File: config.mk
export PLATFORM = ihp-sg13g2
export DESIGN_NAME = fwd_hazard_unit
export DESIGN_NICKNAME = d
export VERILOG_FILES = /design/src/rtl/hazard_pkg.sv /design/src/rtl/fwd_match.sv /design/src/rtl/fwd_hazard_unit.sv
export SDC_FILE = /design/constraint.sdc
export NUM_CORES = 1
export LEC_CHECK = 0
export ABC_AREA = 1
export BUFFER_PORTS_ARGS = -buffer_cell sg13g2_buf_2
export CORE_UTILIZATION = 48
export DETAILED_ROUTE_END_ITERATION = 8
export PLACE_DENSITY_LB_ADDON = 0.08
export SYNTH_ARGS = -nofsm -noshare
export SYNTH_HDL_FRONTEND = slang
export SYNTH_HIERARCHICAL = 1
export SYNTH_SLANG_ARGS = --single-unit
File: constraint.sdc
create_clock -name clk -period 1.6 [get_ports clk]
set_input_delay 0.32 -clock clk [delete_from_list [all_inputs] [get_ports clk]]
set_output_delay 0.32 -clock clk [all_outputs]
set_load 0.005 [all_outputs]
File: src/rtl/hazard_pkg.sv
// hazard_pkg: shared types and constants for the forwarding/hazard unit.
//   md_state_e - MUL/DIV tracker states (IDLE, MD_BUSY)
//   FWD_RF     - fwd_sel value meaning "take operand from the register file"
package hazard_pkg;
    typedef enum logic {IDLE = 1'b0, MD_BUSY = 1'b1} md_state_e;
    localparam int FWD_RF = 0;
endpackage

File: src/rtl/fwd_match.sv
// fwd_match: priority match of one EX source against all downstream result stages.
//   src_i - EX source register address
//   we_i  - per-stage write enable, bit k-1 = stage k
//   wr_i  - per-stage destination, stage k at [(k-1)*ADDR_W +: ADDR_W]
//   sel_o - FWD_RF, or the nearest stage k holding a newer value of src_i
module fwd_match
    import hazard_pkg::*;
#(
    parameter int ADDR_W  = 5,
    parameter int NUM_FWD = 2,
    parameter int SEL_W   = $clog2(NUM_FWD + 1)
) (
    input  logic [ADDR_W-1:0]         src_i,
    input  logic [NUM_FWD-1:0]        we_i,
    input  logic [NUM_FWD*ADDR_W-1:0] wr_i,
    output logic [SEL_W-1:0]          sel_o
);
    // Scan farthest to nearest so the nearest matching stage is written last and wins.
    always_comb begin
        sel_o = SEL_W'(FWD_RF);
        for (int k = NUM_FWD; k >= 1; k--)
            if (we_i[k-1] && wr_i[(k-1)*ADDR_W +: ADDR_W] != '0 && wr_i[(k-1)*ADDR_W +: ADDR_W] == src_i)
                sel_o = SEL_W'(k);
    end
endmodule

File: src/rtl/fwd_hazard_unit.sv
// fwd_hazard_unit: EX operand forwarding, load-use and MUL/DIV stall detection, stall counter.
//   clk, rst          - clock, asynchronous active-high reset
//   ID_src/ID_use     - ID source registers and their read flags
//   ID_is_md          - ID instruction is MUL/DIV
//   EX_src            - EX source registers to be forwarded
//   EX_RegWrite/EX_MemRead/EX_WR - EX write enable, load flag, destination
//   EX_md_start       - MUL/DIV issues in EX this cycle
//   FWD_RegWrite/FWD_WR - downstream stage write enables and destinations
//   fwd_sel           - per-source operand select (0 = register file, k = stage k)
//   stall/bubble      - hold PC and IF/ID, zero ID/EX control
//   md_busy           - MUL/DIV in flight
//   stall_cnt         - saturating count of stalled cycles
module fwd_hazard_unit
    import hazard_pkg::*;
#(
    parameter int ADDR_W  = 5,
    parameter int NUM_SRC = 2,
    parameter int NUM_FWD = 2,
    parameter int MD_LAT  = 4,
    parameter int CNT_W   = 16
) (
    input  logic                                  clk,
    input  logic                                  rst,
    input  logic [NUM_SRC*ADDR_W-1:0]             ID_src,
    input  logic [NUM_SRC-1:0]                    ID_use,
    input  logic                                  ID_is_md,
    input  logic [NUM_SRC*ADDR_W-1:0]             EX_src,
    input  logic                                  EX_RegWrite,
    input  logic                                  EX_MemRead,
    input  logic [ADDR_W-1:0]                     EX_WR,
    input  logic                                  EX_md_start,
    input  logic [NUM_FWD-1:0]                    FWD_RegWrite,
    input  logic [NUM_FWD*ADDR_W-1:0]             FWD_WR,
    output logic [NUM_SRC*$clog2(NUM_FWD+1)-1:0]  fwd_sel,
    output logic                                  stall,
    output logic                                  bubble,
    output logic                                  md_busy,
    output logic [CNT_W-1:0]                      stall_cnt
);
    localparam int SEL_W = $clog2(NUM_FWD + 1);
    localparam int CW    = $clog2(MD_LAT);

    md_state_e         state_q, state_d;
    logic [ADDR_W-1:0] md_dest_q, md_dest_d;
    logic [CW-1:0]     md_cnt_q, md_cnt_d;
    logic [CNT_W-1:0]  stall_cnt_q, stall_cnt_d;
    logic              lu_hit, md_hit, lu_haz, md_haz;

    for (genvar i = 0; i < NUM_SRC; i++) begin : g_fwd
        fwd_match #(.ADDR_W(ADDR_W), .NUM_FWD(NUM_FWD), .SEL_W(SEL_W)) u_fwd (
            .src_i (EX_src[i*ADDR_W +: ADDR_W]),
            .we_i  (FWD_RegWrite),
            .wr_i  (FWD_WR),
            .sel_o (fwd_sel[i*SEL_W +: SEL_W])
        );
    end

    always_comb begin
        lu_hit = 1'b0;
        md_hit = 1'b0;
        for (int i = 0; i < NUM_SRC; i++) begin
            lu_hit |= ID_use[i] && ID_src[i*ADDR_W +: ADDR_W] == EX_WR;
            md_hit |= ID_use[i] && ID_src[i*ADDR_W +: ADDR_W] == md_dest_q;
        end
        lu_haz = EX_MemRead && EX_RegWrite && EX_WR != '0 && lu_hit;
        md_haz = md_busy && (ID_is_md || (md_dest_q != '0 && md_hit));
    end

    assign md_busy   = state_q == MD_BUSY;
    assign stall     = lu_haz || md_haz;
    assign bubble    = stall;
    assign stall_cnt = stall_cnt_q;

    // A new MUL/DIV always reloads; otherwise the busy counter runs down and drops to IDLE at 1.
    always_comb begin
        state_d     = EX_md_start ? MD_BUSY : (md_busy && md_cnt_q == CW'(1)) ? IDLE : state_q;
        md_dest_d   = EX_md_start ? EX_WR : md_dest_q;
        md_cnt_d    = EX_md_start ? CW'(MD_LAT - 1) : md_busy ? md_cnt_q - 1'b1 : md_cnt_q;
        stall_cnt_d = (stall && !(&stall_cnt_q)) ? stall_cnt_q + 1'b1 : stall_cnt_q;
    end

    always_ff @(posedge clk or posedge rst) begin
        if (rst) begin
            state_q     <= IDLE;
            md_dest_q   <= '0;
            md_cnt_q    <= '0;
            stall_cnt_q <= '0;
        end else begin
            state_q     <= state_d;
            md_dest_q   <= md_dest_d;
            md_cnt_q    <= md_cnt_d;
            stall_cnt_q <= stall_cnt_d;
        end
    end
endmodule

File: ihp-sg13g2_excerpts/config.mk
# Excerpt of ihp-sg13g2/config.mk
# A value set with ?= is a default, which the design's own settings replace.
export DONT_USE_CELLS += \
sg13g2_lgcp_1 \
sg13g2_sighold \
sg13g2_slgcp_1 \
sg13g2_dfrbp_2
export CORE_MARGIN ?= 17.5
export PLACE_DENSITY ?= 0.65
export MIN_ROUTING_LAYER    ?= Metal2
export MAX_ROUTING_LAYER    ?= Metal5
File: ihp-sg13g2_excerpts/tech.lef
# Excerpt of ihp-sg13g2/lef/sg13g2_tech.lef
LAYER Metal1
  TYPE ROUTING ;
  DIRECTION HORIZONTAL ;
  PITCH 0.42 ;
  WIDTH 0.16 ;
END Metal1
LAYER Metal2
  TYPE ROUTING ;
  DIRECTION VERTICAL ;
  PITCH 0.48 ;
  WIDTH 0.20 ;
END Metal2
LAYER Metal3
  TYPE ROUTING ;
  DIRECTION HORIZONTAL ;
  PITCH 0.42 ;
  WIDTH 0.20 ;
END Metal3
LAYER Metal4
  TYPE ROUTING ;
  DIRECTION VERTICAL ;
  PITCH 0.48 ;
  WIDTH 0.20 ;
END Metal4
LAYER Metal5
  TYPE ROUTING ;
  DIRECTION HORIZONTAL ;
  PITCH 0.42 ;
  WIDTH 0.20 ;
END Metal5
# Excerpt of ihp-sg13g2/lef/sg13g2_stdcell.lef
SITE CoreSite
  CLASS CORE ;
  SIZE 0.48 BY 3.78 ;
END CoreSite
File: ihp-sg13g2_excerpts/setRC.tcl
# Excerpt of ihp-sg13g2/setRC.tcl
# kohm/um and pF/um, for estimates until the routed wires are extracted.
set_layer_rc -layer Metal2 -resistance 2.53519E-03 -capacitance 1.69121E-04
set_layer_rc -layer Metal3 -resistance 1.54329E-03 -capacitance 1.82832E-04
set_layer_rc -layer Metal4 -resistance 6.31424E-04 -capacitance 1.66454E-04
set_layer_rc -layer Metal5 -resistance 6.84051E-04 -capacitance 8.57431E-05
set_wire_rc -signal -resistance 2.07259E-03 -capacitance 1.73072E-04
set_wire_rc -clock -resistance 2.48603E-03 -capacitance 1.44812E-04
File: ihp-sg13g2_excerpts/cells.lib
/* Parts of the Liberty data used for synthesis and timing (excerpt, values as in the source). It
   holds, for a selection of cell families, the type with the most total area after synthesis. It
   also covers part of the worst setup path after synthesis. Delay tables are given for some arcs of
   that path, cut to the rows and columns near its slews and loads. Other cells, attributes and
   tables are omitted. */
/* ihp-sg13g2/lib/sg13g2_stdcell_typ_1p20V_25C.lib */
library (sg13g2_stdcell_typ_1p20V_25C) {
  delay_model : table_lookup;
  capacitive_load_unit (1,pf);
  leakage_power_unit : "1pW";
  time_unit : "1ns";
  voltage_unit : "1V";
  nom_temperature : 25;
  nom_voltage : 1.2;
  operating_conditions (sg13g2_stdcell_typ_1p20V_25C) {
    process : 1;
    temperature : 25;
    voltage : 1.2;
  }
  lu_table_template (TIMING_DELAY_7x7ds1) {
    variable_1 : input_net_transition;
    variable_2 : total_output_net_capacitance;
  }
  cell (sg13g2_buf_8) {
    area : 23.5872;
    pin (X) {
      direction : "output";
      function : "A";
      timing () {
        related_pin : "A";
        timing_sense : positive_unate;
        timing_type : combinational;
        cell_rise (TIMING_DELAY_7x7ds1) {
          index_1 ("0.0186, 0.0966");
          index_2 ("0.001, 0.1872");
          values ( \
            "0.0558704, 0.128711", \
            "0.0936785, 0.167695" \
          );
        }
      }
    }
    pin (A) {
      direction : "input";
      capacitance : 0.00856578;
    }
  }
  cell (sg13g2_dfrbpq_1) {
    area : 48.9888;
    cell_leakage_power : 510.516;
    pin (Q) {
      direction : "output";
      function : "IQ";
      timing () {
        related_pin : "CLK";
        timing_sense : non_unate;
        timing_type : rising_edge;
        cell_rise (TIMING_DELAY_7x7ds1) {
          index_1 ("0.0186, 0.0966, 0.174");
          index_2 ("0.001, 0.0234, 0.039");
          values ( \
            "0.156312, 0.221556, 0.264872", \
            "0.193883, 0.259702, 0.303134", \
            "0.219552, 0.28525, 0.328671" \
          );
        }
      }
    }
    pin (CLK) {
      direction : "input";
      capacitance : 0.00276968;
    }
    pin (D) {
      direction : "input";
      capacitance : 0.00141962;
    }
    pin (RESET_B) {
      direction : "input";
      capacitance : 0.00508666;
    }
    ff (IQ,IQN) {
      clear : "RESET_B'";
      clocked_on : "CLK";
      next_state : "D";
    }
  }
  cell (sg13g2_nand2_1) {
    area : 7.2576;
    cell_leakage_power : 81.2456;
    pin (Y) {
      direction : "output";
      function : "!(A*B)";
    }
    pin (A) {
      direction : "input";
      capacitance : 0.00288593;
    }
    pin (B) {
      direction : "input";
      capacitance : 0.00297812;
    }
  }
  cell (sg13g2_nand2_2) {
    area : 10.8864;
    pin (Y) {
      direction : "output";
      function : "!(A*B)";
      timing () {
        related_pin : "A";
        timing_sense : negative_unate;
        timing_type : combinational;
        cell_rise (TIMING_DELAY_7x7ds1) {
          index_1 ("0.0186, 0.0966, 0.174");
          index_2 ("0.001, 0.0468, 0.078");
          values ( \
            "0.0204448, 0.0866931, 0.130066", \
            "0.0389719, 0.129352, 0.17423", \
            "0.0479238, 0.162963, 0.213153" \
          );
        }
        cell_fall (TIMING_DELAY_7x7ds1) {
          index_1 ("0.0186, 0.0966, 0.174");
          index_2 ("0.001, 0.0468");
          values ( \
            "0.027759, 0.128487", \
            "0.0486642, 0.169885", \
            "0.0604594, 0.205843" \
          );
        }
      }
      timing () {
        related_pin : "B";
        timing_sense : negative_unate;
        timing_type : combinational;
        cell_fall (TIMING_DELAY_7x7ds1) {
          index_1 ("0.0966, 0.174, 0.3294");
          index_2 ("0.001, 0.0468");
          values ( \
            "0.0573555, 0.170153", \
            "0.0707263, 0.201703", \
            "0.0874377, 0.253501" \
          );
        }
      }
    }
    pin (A) {
      direction : "input";
      capacitance : 0.00559162;
    }
    pin (B) {
      direction : "input";
      capacitance : 0.00571313;
    }
  }
  cell (sg13g2_nor2_1) {
    area : 7.2576;
    cell_leakage_power : 82.9235;
    pin (Y) {
      direction : "output";
      function : "!(A+B)";
    }
    pin (A) {
      direction : "input";
      capacitance : 0.00304068;
    }
    pin (B) {
      direction : "input";
      capacitance : 0.00291906;
    }
  }
  cell (sg13g2_nor3_2) {
    area : 16.3296;
    pin (Y) {
      direction : "output";
      function : "!(A+B+C)";
      timing () {
        related_pin : "C";
        timing_sense : negative_unate;
        timing_type : combinational;
        cell_rise (TIMING_DELAY_7x7ds1) {
          index_1 ("0.0186, 0.0966, 0.174, 0.3294");
          index_2 ("0.001, 0.0468");
          values ( \
            "0.0462979, 0.253526", \
            "0.0695274, 0.282839", \
            "0.0837911, 0.313448", \
            "0.103388, 0.372808" \
          );
        }
      }
    }
    pin (A) {
      direction : "input";
      capacitance : 0.00575969;
    }
    pin (B) {
      direction : "input";
      capacitance : 0.0057518;
    }
    pin (C) {
      direction : "input";
      capacitance : 0.00557185;
    }
  }
  cell (sg13g2_xnor2_1) {
    area : 14.5152;
    cell_leakage_power : 194.767;
    pin (Y) {
      direction : "output";
      function : "!(A^B)";
    }
    pin (A) {
      direction : "input";
      capacitance : 0.00562179;
    }
    pin (B) {
      direction : "input";
      capacitance : 0.00508831;
    }
  }
}
# Word-level counts from Yosys, hierarchy flattened
# Cells that the tools add are included.
# totals
register_bits,24
inputBits,45
output_inout_bits,23
word_cells,52
# classes
n_addsub,2
eq_ne,9
muxes,8
n_bitwise,2
reduce_logical,27
# ops
operator,count
$eq 5x5->1,8
$reduce_bool 5->1,4
$logic_and 1x1->1,17
$add 16x1->16 const B,1
$reduce_and 16->1,1
$mux 2,6
$reduce_bool 2->1,2
$eq 2x1->1 const B,1
$logic_or 1x1->1,2
$mux 1,2
$or 1x1->1,2
$sub 2x1->2 const B,1
$logic_not 1->1,1

# Logic depth before layout (Yosys ltp)
# logic_depth
ltp_word,8
ltp_mapped,14
ltp_nobuf,13

# By module
# Netlist, hierarchy kept.
# modules_own_cells
module,n_inst,cells_each,area_per_inst_um2,seq_area_each_um2
fwd_hazard_unit,1,191,2741.6,1175.7
fwd_match,2,44,361.0,0.0

# Least setup slack after synthesis
# Ideal clock, no wire load.
# synth_path
path_kind,register -> register
start,reg stall_cnt_q[0] (netlist: stall_cnt[0])
end,reg stall_cnt_q[5] (netlist: stall_cnt[5])
setup_ns,0.119
arrival_ns,1.563
t_required_ns,1.481
slack_ns,-0.082
stages_incl_launch_ff,12
n_path_buf,1
synth_period_minus_slack_ns,1.682
cell_sequence,dfrbpq_1 -> nand2_2 -> nor3_2 -> nand4_1 -> nor3_2 -> nand3_1 -> nor3_2 -> nand3_1 -> nand2_2 -> buf_8 -> nand2_2 -> nand2_1
# synth_via
elab_chain_cells,3
word_cells_on_any_way,4
classes_between,1 x add/sub; 3 x reduce/logical
# synth_lines
element,line_no,source
from (decl),fwd_hazard_unit.sv:46,"logic [CNT_W-1:0] stall_cnt_q, stall_cnt_d;"
from (signal assigned),fwd_hazard_unit.sv:92,stall_cnt_q <= stall_cnt_d;
"parallel branches: the longest is 3 deep, another holds $add 16x1->16",--,
# Parallel ways; which one is timed is not known.
# A chain may end at the register's enable or synchronous reset.

# Worst setup path in the final report
# layout_path
start,reg stall_cnt_q[0] (netlist: stall_cnt[0])
end,reg stall_cnt_q[3] (netlist: stall_cnt[3])
# Same word-level chain as after synthesis.

# The excerpt's cells in the synthesized netlist
# synth_cell_usage
cell_type,count,area_um2
dfrbpq_1,24,1175.7
nand2_1,60,435.5
xnor2_1,15,217.7
nor2_1,29,210.5
nand2_2,14,152.4
nor3_2,3,49.0
buf_8,1,23.6
types not in the excerpt (19),133,1199.2
all cells,279,3463.6

# Worst setup path after synthesis, arc by arc
# Ideal clock, no wire load.
# synth_path_start
path_kind,register -> register
launch_clock_arrival_ns,0.0000
# synth_path_arcs
cell_type,arc,edges,input_slew_ns,load_pF,cell_delay_ns,out_arrival_ns
dfrbpq_1,CLK to Q,rise to rise,0.0000,0.0222,0.2089,0.2089
nand2_2,B to Y,rise to fall,0.0985,0.0136,0.0889,0.2978
nor3_2,C to Y,fall to rise,0.0650,0.0137,0.1184,0.4162
nand4_1,A to Y,rise to fall,0.1260,0.0159,0.2175,0.6337
nor3_2,C to Y,fall to rise,0.2136,0.0141,0.1575,0.7912
nand3_1,A to Y,rise to fall,0.1484,0.0156,0.1844,0.9756
nor3_2,C to Y,fall to rise,0.1640,0.0118,0.1354,1.1110
nand3_1,A to Y,rise to fall,0.1281,0.0166,0.1843,1.2953
nand2_2,A to Y,fall to rise,0.1685,0.0204,0.0953,1.3906
buf_8,A to X,rise to rise,0.0772,0.0568,0.1064,1.4970
nand2_2,A to Y,rise to fall,0.0436,0.0028,0.0388,1.5358
nand2_1,A to Y,fall to rise,0.0305,0.0014,0.0272,1.5629
# synth_capture
arrival_ns,1.5629
t_required_ns,1.4814
slack_ns,-0.0815

==> flow_metrics.env <==
export IMPL_p_int_mw=1.25
export IMPL_synth_flop_cell="dfrbpq_1"
export IMPL_dp_slack_ns=0.106
export IMPL_cpPeakStageDelay_ns=0.21
export IMPL_vdd_ir_drop_max_v=0.00374
export IMPL_clk_latency_ns=0.19
export IMPL_outcome="completed"
export IMPL_grt_pass1_wl_um=11200
export IMPL_overflow=0
export IMPL_rsz0062_at_grt="true"
export IMPL_reg2reg_depth=11
export IMPL_switchingPower_mw=0.394
export IMPL_cts_sinks=24
export IMPL_start_kind="register"
export IMPL_tns_ns=0
export IMPL_syn_to_final_growth_pct=27.3
export IMPL_layout_nets=430
export IMPL_drv_fanout=0
export IMPL_viasPerCell=4.98
export IMPL_drv_slew=0
export IMPL_crit_family="simple AND/OR/NAND/NOR gates"
export IMPL_wl_per_cell_um=18.4
export IMPL_dieWidth_um=120
export IMPL_max_cap_violations=0
export IMPL_dr_first_iter_drc_count=79
export IMPL_power_density_nw_per_um2=373
export IMPL_synth_area_per_cell_um2=12.4
export IMPL_ys_warn_count=5
export IMPL_hold_path_class="register to register"
export IMPL_htreeDepth=2
export IMPL_comb_power_share=0.253
export IMPL_hpwlAfterDp_um=5760
export IMPL_final_common_cell="buf_2"
export IMPL_cts_clk_slew_worst_paths_ns=0.05
export IMPL_grt_usage=0.0679
export IMPL_via_count=1922
export IMPL_crit_chain="nand2_2 > nor3_2 > nand4_1 > nor3_2 > nand3_1 > nor3_2 > nand3_1 > buf_2 > buf_2 > nand3_1 > nand2_1"
export IMPL_ys_types=26
export IMPL_port_buffers=67
export IMPL_synthesis_area_um2=3460
export IMPL_cts_tree="done"
export IMPL_timing_fmax_mhz=679
export IMPL_p_sw_frac=0.239
export IMPL_min_path_cells=2
export IMPL_die_h_um=120
export IMPL_fp_row_count=22
export IMPL_crit_buf_inv=2
export IMPL_synthCells=279
export IMPL_start_util=0.493
export IMPL_numCtsBuffers=5
export IMPL_clock_skew_final_ns=0.00429
export IMPL_fill_cells=416
export IMPL_synth_compound_area_frac=0.0665
export IMPL_cts_root_buf="buf_4"
export IMPL_cp_max_fo=4
export IMPL_leakagePower_nw=182
export IMPL_final_util=0.628
export IMPL_yosys_area_share_simple=0.376
export IMPL_clockBufferDepth=2
export IMPL_route_detailed_drc=0
export IMPL_ys_ff_latch=24
export IMPL_die_area_um2=14400
export IMPL_critical_path_depth=11
export IMPL_end_kind="register"
export IMPL_crit_slowest_cell="dfrbpq_2"
export IMPL_grt_max_degree=9
export IMPL_synthXorXnorAreaFrac=0.126
export IMPL_p_clk_frac=0.163
export IMPL_antenna_found_initial=0
export IMPL_fin_crit_sh=0.921
export IMPL_syn_num_nets=324
export IMPL_wl_um=7110
export IMPL_finalHoldViolations=0
export IMPL_drtPass1Iterations=4
export IMPL_setup_viol=0
export IMPL_power_mw=1.65
export IMPL_io_pins=68
export IMPL_worst_slack_ns=0.126
export IMPL_tightest_slew_ns=0.222
export IMPL_gp_congestion=0.533
export IMPL_ant_nets=0
export IMPL_relSlewSlack=0.911
export IMPL_core_area_um2=7030
export IMPL_seqPwrFrac=0.583
export IMPL_diodes=0
export IMPL_synth_comb_area_leader="simple AND/OR/NAND/NOR gates"
export IMPL_worstSetupPathType="register to register"
export IMPL_muxShareOfSynthArea=0.0105
export IMPL_required_ns=1.68
export IMPL_arrival_ns=1.56
export IMPL_finalCriticalPeriod_ns=1.47
export IMPL_ys_seq_area_frac=0.339
export IMPL_taps=0
export IMPL_grt_pass1_vias=1967
export IMPL_drive_gt1_frac=0.282
export IMPL_layout_common_cells="70 x buf_2, 59 x nand2_1, 35 x buf_1, 34 x inv_1, 29 x nor2_1"
-- synthesized netlist by cell type (2+ instances only) --
library cell   n  area share
a21oi_1        9       0.024
a22oi_1        2      0.0063
buf_1          3      0.0063
dfrbpq_1      24        0.34
inv_1         34       0.053
inv_2          6       0.013
mux2_1         2       0.010
nand2_1       60        0.13
nand2_2       14       0.044
nand2b_1       3      0.0079
nand3_1       23       0.060
nand3b_1       3       0.011
nand4_1        3      0.0094
nor2_1        29       0.061
nor2_2         2      0.0063
nor2b_1        5       0.013
nor2b_2        2      0.0073
nor3_1         4       0.010
nor3_2         3       0.014
o21ai_1       14       0.037
xnor2_1       15       0.063
xor2_1        15       0.063
-- layout make-up --
cell class / count / area (µm²) / share of cell area
Multi-Input combinational cell: 210 / 2010 / 0.455
Sequential cell: 24 / 1180 / 0.268
Timing Repair Buffer: 104 / 896 / 0.203
Inverter: 40 / 229 / 0.0518
Clock buffer: 8 / 94.3 / 0.0214
-- per-stage QoR --
step	std cells	cell area (µm²)	hold slack, ns
final	386	4410	0.302
after global routing	386	4410	0.309
after CTS	365	4240	0.307
after detailed placement	357	4140	0.294
after global placement	357	4140	0.293
after floorplan	279	3470	0.284
-- path summary, 6_finish.rpt --
| kind | from | end | slack (ns) |
|---|---|---|---|
| worst max-delay path | stall_cnt[0] | stall_cnt[3] | 0.13 |
| worst min-delay path | stall_cnt[3] | stall_cnt[3] | 0.30 |
| worst max register to register | stall_cnt[0] | stall_cnt[3] | 0.13 |
| worst min register to register | stall_cnt[3] | stall_cnt[3] | 0.30 |
| max in group asynchronous | rst | stall_cnt[10] | 0.85 |
| min in group asynchronous | rst | md_dest_q[1] | 0.45 |
-- sequential cells by signal (all words and copies together), names as in the netlist --
signal,flops
md_cnt_q,2
md_dest_q,5
md_busy,1
stall_cnt,16
-- cells by family after synthesis --
family,after synthesis
AND/OR/NAND/NOR,153
buffers and inverters,45
XOR/XNOR,30
AO/OA/AOI/OAI,25
flip-flops,24
multiplexers,2
-- worst min-delay path, stage by stage, from the launching register on --
cell and delay, ns:
dfrbpq_2 0.20, nand2_2 0.03, nand2_1 0.04
-- layer usage --
layer,routed length (µm),vias up,part of all wire,global-route usage
Metal5,0,-,0,0
Metal4,31,0,0.0044,0
Metal3,3120,14,0.44,0.107
Metal2,3960,805,0.56,0.173
Metal1,-,1103,-,-
-- power groups by stage --
stage | sequential, mW | combinational (mW) | clock, mW
floorplan | 0.966 | 0.214 | 0
global placement | 0.974 | 0.358 | 0
detailed placement | 0.975 | 0.362 | 0
CTS | 0.965 | 0.363 | 0.277
global route | 0.966 | 0.469 | 0.299
finish | 0.960 | 0.417 | 0.268
-- timing repair --
| item | in CTS | in global routing |
|---|---|---|
| setup buffers | 0 | 21 |
| setup endpoints to repair | 0 | 15 |
| hold endpoints to repair | 0 | 0 |
| gates resized for setup | 0 | 6 |
| hold buffers | 0 | 0 |
Power figures use the tool's default switching activity.
